--- src/rtl/d_mem_responder_pkg.sv ---
// ----------------------------------------------------------------------------
// d_mem_responder_pkg
// Shared definitions for the multi-cycle data-memory responder:
//   - default data/address width and default access latency
//   - 2-bit FSM state encoding (IDLE=0, BUSY=1, DONE=2; 3 is unused and
//     recovers to IDLE)
//   - helper to size the latency down-counter
// No ports (package).
// ----------------------------------------------------------------------------
package d_mem_responder_pkg;

    localparam int unsigned DmWidth   = 32;
    localparam int unsigned DmAddrW   = 6;
    localparam int unsigned DmLatency = 3;

    typedef enum logic [1:0] {
        DmIdle = 2'd0,
        DmBusy = 2'd1,
        DmDone = 2'd2
    } dm_state_e;

    // Counter width able to hold LATENCY-1; never narrower than one bit.
    function automatic int unsigned dm_cnt_w(input int unsigned lat);
        return (lat > 1) ? $clog2(lat) : 1;
    endfunction

endpackage

--- src/rtl/d_mem_responder_dm_array.sv ---
// ----------------------------------------------------------------------------
// d_mem_responder_dm_array
// Word array for the data-memory responder. Synchronous write, combinational
// read through a single shared word index. The array is not reset.
// Ports:
//   clk_i    clock, write on rising edge
//   we_i     write enable
//   idx_i    word index (read and write)
//   wdata_i  write data
//   rdata_o  combinational read data of MEMORY[idx_i]
// ----------------------------------------------------------------------------
module d_mem_responder_dm_array #(
    parameter int unsigned WIDTH  = 32,
    parameter int unsigned ADDR_W = 6
) (
    input  logic              clk_i,
    input  logic              we_i,
    input  logic [ADDR_W-1:0] idx_i,
    input  logic [WIDTH-1:0]  wdata_i,
    output logic [WIDTH-1:0]  rdata_o
);

    logic [WIDTH-1:0] MEMORY [2**ADDR_W];

    always_ff @(posedge clk_i) begin
        if (we_i) begin
            MEMORY[idx_i] <= wdata_i;
        end
    end

    assign rdata_o = MEMORY[idx_i];

endmodule

--- src/rtl/d_mem_responder.sv ---
// ----------------------------------------------------------------------------
// d_mem_responder
// Memory end of the CPU load/store port. Each request is served after a fixed
// LATENCY cycles; stall_o freezes the pipeline until the access completes.
// Ports:
//   clk_i         clock
//   rst_i         asynchronous active-high reset
//   mem_write_i   store request (held while stall_o=1)
//   mem_read_i    load request  (held while stall_o=1)
//   addr_i        byte address
//   write_data_i  store data
//   read_data_o   registered load data, updated only by loads / illegal access
//   stall_o       high while a request is pending and not yet complete
//   err_o         one-cycle pulse in DONE for an illegal access
// ----------------------------------------------------------------------------
module d_mem_responder
    import d_mem_responder_pkg::*;
#(
    parameter int unsigned WIDTH   = DmWidth,
    parameter int unsigned ADDR_W  = DmAddrW,
    parameter int unsigned LATENCY = DmLatency
) (
    input  logic             clk_i,
    input  logic             rst_i,
    input  logic             mem_write_i,
    input  logic             mem_read_i,
    input  logic [WIDTH-1:0] addr_i,
    input  logic [WIDTH-1:0] write_data_i,
    output logic [WIDTH-1:0] read_data_o,
    output logic             stall_o,
    output logic             err_o
);

    localparam int unsigned CntW = dm_cnt_w(LATENCY);
    localparam logic [CntW-1:0] CntLoad = (LATENCY > 1) ? CntW'(LATENCY - 2) : '0;

    dm_state_e         state_q, state_d;
    logic [CntW-1:0]   cnt_q, cnt_d;
    logic              wr_q, wr_d;
    logic              ill_q, ill_d;
    logic [ADDR_W-1:0] idx_q, idx_d;
    logic [WIDTH-1:0]  wdata_q, wdata_d;
    logic [WIDTH-1:0]  rdata_q, rdata_d;

    logic              req;
    logic              ill_in;
    logic [ADDR_W-1:0] idx_in;

    // Effective access fields: live inputs while IDLE (needed when LATENCY=1
    // jumps straight to DONE), captured copy otherwise.
    logic              eff_wr;
    logic              eff_ill;
    logic [ADDR_W-1:0] eff_idx;
    logic [WIDTH-1:0]  eff_wdata;
    logic              done_entry;
    logic              arr_we;
    logic [WIDTH-1:0]  arr_rdata;

    assign req    = mem_read_i | mem_write_i;
    assign idx_in = addr_i[ADDR_W+1:2];
    assign ill_in = (addr_i[1:0] != 2'b00)
                  | ((addr_i >> (ADDR_W + 2)) != '0)
                  | (mem_read_i & mem_write_i);

    // Next-state, counter and capture registers
    always_comb begin
        state_d = state_q;
        cnt_d   = cnt_q;
        wr_d    = wr_q;
        ill_d   = ill_q;
        idx_d   = idx_q;
        wdata_d = wdata_q;
        stall_o = 1'b0;
        case (state_q)
            DmIdle: begin
                stall_o = req;
                if (req) begin
                    wr_d    = mem_write_i;
                    ill_d   = ill_in;
                    idx_d   = idx_in;
                    wdata_d = write_data_i;
                    if (LATENCY == 1) begin
                        state_d = DmDone;
                    end else begin
                        cnt_d   = CntLoad;
                        state_d = DmBusy;
                    end
                end
            end
            DmBusy: begin
                stall_o = 1'b1;
                if (cnt_q == '0) begin
                    state_d = DmDone;
                end else begin
                    cnt_d = cnt_q - CntW'(1);
                end
            end
            DmDone: begin
                state_d = DmIdle;
            end
            default: begin
                state_d = DmIdle;
            end
        endcase
    end

    always_comb begin
        eff_wr    = (state_q == DmIdle) ? mem_write_i  : wr_q;
        eff_ill   = (state_q == DmIdle) ? ill_in       : ill_q;
        eff_idx   = (state_q == DmIdle) ? idx_in       : idx_q;
        eff_wdata = (state_q == DmIdle) ? write_data_i : wdata_q;
    end

    assign done_entry = (state_d == DmDone);
    // Reset gating keeps an abandoned store from reaching the array.
    assign arr_we     = done_entry & eff_wr & ~eff_ill & ~rst_i;

    always_comb begin
        rdata_d = rdata_q;
        if (done_entry) begin
            if (eff_ill) begin
                rdata_d = '0;
            end else if (!eff_wr) begin
                rdata_d = arr_rdata;
            end
        end
    end

    always_ff @(posedge clk_i or posedge rst_i) begin
        if (rst_i) begin
            state_q <= DmIdle;
            cnt_q   <= '0;
            wr_q    <= 1'b0;
            ill_q   <= 1'b0;
            idx_q   <= '0;
            wdata_q <= '0;
            rdata_q <= '0;
        end else begin
            state_q <= state_d;
            cnt_q   <= cnt_d;
            wr_q    <= wr_d;
            ill_q   <= ill_d;
            idx_q   <= idx_d;
            wdata_q <= wdata_d;
            rdata_q <= rdata_d;
        end
    end

    d_mem_responder_dm_array #(
        .WIDTH (WIDTH),
        .ADDR_W(ADDR_W)
    ) dm_array (
        .clk_i  (clk_i),
        .we_i   (arr_we),
        .idx_i  (eff_idx),
        .wdata_i(eff_wdata),
        .rdata_o(arr_rdata)
    );

    assign read_data_o = rdata_q;
    assign err_o       = (state_q == DmDone) & ill_q;

    // The CPU must hold its request through BUSY; a drop is only tolerated
    // when it coincides with reset.
    a_req_held_in_busy : assert property (
        @(posedge clk_i) disable iff (rst_i) (state_q == DmBusy) |-> req
    );

endmodule
--- config.mk ---
export PLATFORM = ihp-sg13g2
export DESIGN_NAME = d_mem_responder
export DESIGN_NICKNAME = d
export VERILOG_FILES = /design/src/rtl/d_mem_responder_pkg.sv /design/src/rtl/d_mem_responder_dm_array.sv /design/src/rtl/d_mem_responder.sv
export SDC_FILE = /design/constraint.sdc
export NUM_CORES = 2
export LEC_CHECK = 0
export BUFFER_PORTS_ARGS = -buffer_cell sg13g2_buf_2
export CELL_PAD_IN_SITES_DETAIL_PLACEMENT = 1
export CELL_PAD_IN_SITES_GLOBAL_PLACEMENT = 1
export CORE_UTILIZATION = 33
export DETAILED_ROUTE_END_ITERATION = 8
export PLACE_DENSITY_LB_ADDON = 0.05
export SYNTH_ARGS = -nofsm -noshare
export SYNTH_HDL_FRONTEND = slang
export SYNTH_SLANG_ARGS = --single-unit
--- constraint.sdc ---
create_clock -name clk_i -period 2.6 [get_ports clk_i]
set_input_delay 0.39 -clock clk_i [delete_from_list [all_inputs] [get_ports clk_i]]
set_output_delay 0.39 -clock clk_i [all_outputs]
set_load 0.01 [all_outputs]
# After elaboration in Yosys (flattened, before gate mapping)
# Memory sizes are Yosys's and may differ from the RTL's.
# Cells that the tools add are included.
# totals
ramBits,2048
register_bits,76
in_bits,68
mem_count,1
# classes
reduce_logical,8
bitwise_logic,10
n_eq_ne,6
n_addsub,1
n_mux,15
# memory_table
name,depth,width,rd,rd_ports_with_merged_regs,wr,line,source
dm_array.MEMORY,64,32,1,0,1,d_mem_responder_dm_array.sv:23,logic [WIDTH-1:0] MEMORY [2**ADDR_W];
# op_table
op,n
$mux 32,3
$reduce_bool 32->1,1
$mux 2,4
$pmux 2 s2,2
$mux 6,1
$and 1x1->1,5
$eq 2x2->1 const B,2
$logic_not 2->1,2
$mux 1,4
$ne 2x2->1 const B,2
$reduce_and 2->1,2
$reduce_bool 2->1,2
$or 1x1->1,3
$reduce_and 3->1,1
$eq 2x1->1 const B,1
$ne 2x1->1 const B,1
$not 1->1,2
$pmux 1 s2,1
$sub 2x1->2 const B,1

# Depth between registers and ports, before layout
# depth
ltp_word,9
mapped_depth,15

# Cells and area by module
# A second synthesis with hierarchy kept.
# unflattened
cells_unflattened,7345
hier_area_um2,184739.4
# modules_own_cells
mod,area_per_inst_um2,instances,cells_each
d_mem_responder_dm_array,177685.0,1,7033
d_mem_responder,7054.3,1,312

# Worst setup path after synthesis
# No wires, ideal clock.
# synth_timing
kind,input to register
from,input port addr_i[3]
to,"register rdata_q[15], in the netlist read_data_o[15]"
t_arrival_ps,1639
t_required_ps,2474
path_slack_ps,835
stages,11
path_buffers,4
path_cell_list,buf_8 > buf_2 > mux2_1 > buf_4 > buf_8 > mux2_1 > a221oi_1 > nand4_1 > a221oi_1 > and4_1 > o21ai_1
# synth_between
elab_chain_len,4
# synth_lines
item,line,source
"start, declared",d_mem_responder.sv:27,"input logic [WIDTH-1:0] addr_i,"
$mux 6,d_mem_responder.sv:110,eff_idx = (state_q == DmIdle) ? idx_in : idx_q;
$mem_v2 64x32,n/a,
$mux 32,d_mem_responder.sv:123,end else if (!eff_wr) begin
$mux 32,d_mem_responder.sv:121,if (eff_ill) begin
"end signal, assigned",d_mem_responder.sv:145,rdata_q <= rdata_d;
"end, declared",d_mem_responder.sv:43,"logic [WIDTH-1:0] rdata_q, rdata_d;"
# No other way between the ends. The select of a mux whose other input is x is not followed.
# A chain may end at the register's enable or synchronous reset.

# Worst setup path after layout
# layout_timing
from,register idx_q[2]
to,"register rdata_q[18], in the netlist read_data_o[18]"
# layout_between
elab_chain_len,4
# layout_lines
item,line,source
"start, declared",d_mem_responder.sv:41,"logic [ADDR_W-1:0] idx_q, idx_d;"
"start signal, assigned",d_mem_responder.sv:143,idx_q <= idx_d;
$mux 6,d_mem_responder.sv:110,
$mem_v2 64x32,n/a,
$mux 32,d_mem_responder.sv:123,
$mux 32,d_mem_responder.sv:121,
# No other way between the ends. The select of a mux whose other input is x is not followed.

==> impl_metrics.json <==
{
  "clock_sinks": 2124,
  "fin_total_pwr_mw": 101,
  "fin_ws_ns": 0.0512,
  "core.rowCount": 198,
  "crit_fanout": 8,
  "power_frac_clock": 0.327,
  "cp_common_cell": "o21ai_1",
  "initial_utilization": 0.332,
  "n_fill_cell": 35796,
  "clk_path_buf_depth": 4,
  "clkTransAtPathRegs_ns": 0.03,
  "core_area_mm2": 0.563,
  "synth_area_leaders": "dfrbpq_1 56%, mux2_1 22%, a22oi_1 3.9%, buf_8 3.5%, buf_4 2.5%",
  "final.min_clock_period_ns": 2.55,
  "p_int_mw": 73.1,
  "antenna_left": 0,
  "hold_viol_final": 0,
  "crit_path_start_kind": "flop",
  "cp_data_arrival_time_ns": 2.92,
  "grt_pass1_wl_um": 907000,
  "synth.most_common_cell": "mux2_1",
  "drive_gt1_frac": 0.150,
  "routed_wl_um": 697000,
  "power.static_leakage_nw": 21500,
  "antenna_found_initial": 27,
  "cts_tree": "done",
  "path_class": "reg -> reg",
  "gp_congestion": 0.496,
  "grt_max_degree": 17,
  "combPwrFrac": 0.231,
  "worstSetupEndpointType": "flop",
  "synth.avg_cell_area_um2": 22.9,
  "cts.htree.levels": 6,
  "power.switching_mw": 28.1,
  "hold_path_class": "in -> reg",
  "die_y_um": 787,
  "die_x_um": 787,
  "min_period_over_period": 0.980,
  "ys_types": 36,
  "die_area_mm2": 0.619,
  "slew_headroom": 0.686,
  "cpPeakStageDelay_ns": 0.45,
  "p_per_area_mw_per_mm2": 433,
  "cts_root_buffer": "buf_16",
  "ir_drop_v": 0.0103,
  "tightest_slew_ns": 0.788,
  "ys_ff_latch": 2124,
  "setup_viol": 0,
  "synth_top_area_share": 0.558,
  "viasPerCell": 6.63,
  "nets": 11705,
  "post-place-ws_ns": -0.356,
  "num_io_pins": 102,
  "cp.required_ns": 2.97,
  "hpwl_um": 541000,
  "outcome": "finished with violations",
  "holdWs_ns": 0.187,
  "drc_errors": 0,
  "drt_first_pass_iters": 5,
  "synth_top_cell_by_area": "dfrbpq_1",
  "violations": "max-fanout violations",
  "wire_per_inst_um": 59.5,
  "synthesis.area_mm2": 0.187,
  "drv_cap": 0,
  "timing.setup.tns_ns": 0,
  "p_sw_frac": 0.278,
  "yosysWarnings": 1,
  "num_vias": 77604,
  "grt_pass1_vias": 80754,
  "crit_chain": "buf_4, nor3_1, buf_2, buf_2, o21ai_1, nand3_1, o21ai_1, buf_8, and4_1, and4_1, o21ai_1",
  "synth_common_cells": "2,237 x mux2_1, 2,124 x dfrbpq_1, 672 x a22oi_1",
  "cpMaxStageDelayCell": "o21ai_1",
  "seq_power_share": 0.442,
  "max_freq_mhz": 392,
  "insertion_delay_ns": 0.51,
  "grt_usage": 0.140,
  "utilization": 0.415,
  "ys_seq_area_frac": 0.558,
  "well_tap_count": 0,
  "area_growth_pct": 25.2,
  "synth_cells": 8144,
  "skew_ns": 0.0150,
  "first_iter_violations": 5532,
  "fanout_violations": 7,
  "overflow": 0,
  "io_buffers": 101,
  "synth_ff_type": "dfrbpq_1",
  "drv_slew": 0,
  "rsz0062_at_grt": "true",
  "cts_made_buffers": 335
}
-- critical path: cells and delay by family (launching register included) --
family	cells	cell delay (ns)
buffers and inverters	4	0.76
AND/OR/NAND/NOR	4	0.72
AO/OA/AOI/OAI	3	0.70
flip-flops	1	0.23
-- path summary, 6_finish.rpt --
check | startpoint | slack (ns) | cells past startpoint | to
worst max-delay path | idx_q[2] | 0.05 | 11 | read_data_o[18]
worst min-delay path | addr_i[29] | 0.19 | 5 | ill_q
worst max register to register | idx_q[2] | 0.05 | 11 | read_data_o[18]
worst min register to register | cnt_q[1] | 0.28 | 1 | cnt_q[1]
max in group asynchronous | rst_i | 1.53 | 5 | read_data_o[4]
min in group asynchronous | rst_i | 0.58 | 2 | read_data_o[29]
-- final cells by class --
class	instances	area [um^2]	area share
timing repair buffer	2083	28900	0.124
clock inverter	1	10.9	0.0000466
sequential	2124	104000	0.445
antenna	19	103	0.000443
tie	2048	14900	0.0636
multi-input combinational	4861	67000	0.287
clock buffer	389	17600	0.0755
inverter	184	1000	0.00429
-- kinds of logic after synthesis --
logic type | synth area share
flops | 0.558
compound gates | 0.0853
mux | 0.218
simple gates | 0.0557
other cells | 0.0000389
buf+inv | 0.0838
-- sequential cells by signal, summed over array words and instances (netlist names) --
register and cells:
idx_q 6, wr_q 1, state_q 2, read_data_o 32
wdata_q 32, dm_array.MEMORY 2048, ill_q 1, cnt_q 2
-- metrics by stage --
step	area (um^2)	instances
finish	234000	11709
global route	234000	11696
CTS	233000	11683
detailed placement	215000	11257
global placement	215000	11257
floorplan	201000	10191
-- power groups by stage --
stage	clock network, mW	registers, mW	logic [mW]
after floorplan	0	45.0	10.4
after global placement	0	45.1	23.0
after detailed placement	0	45.1	23.1
after CTS	33.0	44.7	23.2
after global routing	34.3	44.7	24.9
final	33.1	44.7	23.3
-- layout by cell type (no fill, tap or decap), types with 11 or more instances in the layout --
master | synthesis | routed
nand2_2 | 21 | 25
nand3_1 | 78 | 78
nand2_1 | 308 | 304
nor4_1 | 46 | 43
nor2b_1 | 13 | 13
tiehi | 1 | 2048
nand4_1 | 199 | 199
inv_1 | 183 | 183
a21o_1 | 21 | 21
mux2_1 | 2237 | 2235
buf_16 | 6 | 514
buf_1 | 94 | 750
a221oi_1 | 122 | 122
nor3_1 | 21 | 17
a22oi_1 | 672 | 672
dlygate4sd3_1 | 0 | 35
or2_1 | 26 | 25
a21oi_1 | 265 | 265
buf_8 | 276 | 332
nand2b_1 | 15 | 14
nor2_2 | 5 | 11
nor2_1 | 86 | 80
and4_1 | 117 | 115
and2_1 | 113 | 113
antennanp | 0 | 19
buf_4 | 322 | 330
buf_2 | 276 | 511
o21ai_1 | 462 | 462
dfrbpq_1 | 2124 | 2121
-- per-layer routing --
layer   vias up  wire length [um]  share of wire  GRT usage
Metal2    38904            352000           0.51      0.330
Metal3     2236            318000           0.46      0.232
Metal4       38             26600          0.038    0.00642
Metal1    36426                 -              -          -
Metal5        -               568        0.00081   0.000152
-- timing repair --
action	4_1_cts	5_1_grt
setup buffers	1	7
resized for setup	20	60
pin swaps	9	26
endpoints found under the hold margin	34	0
hold buffers	35	0
endpoints found under the setup margin	39	133
(Power assumes the default switching activity.)
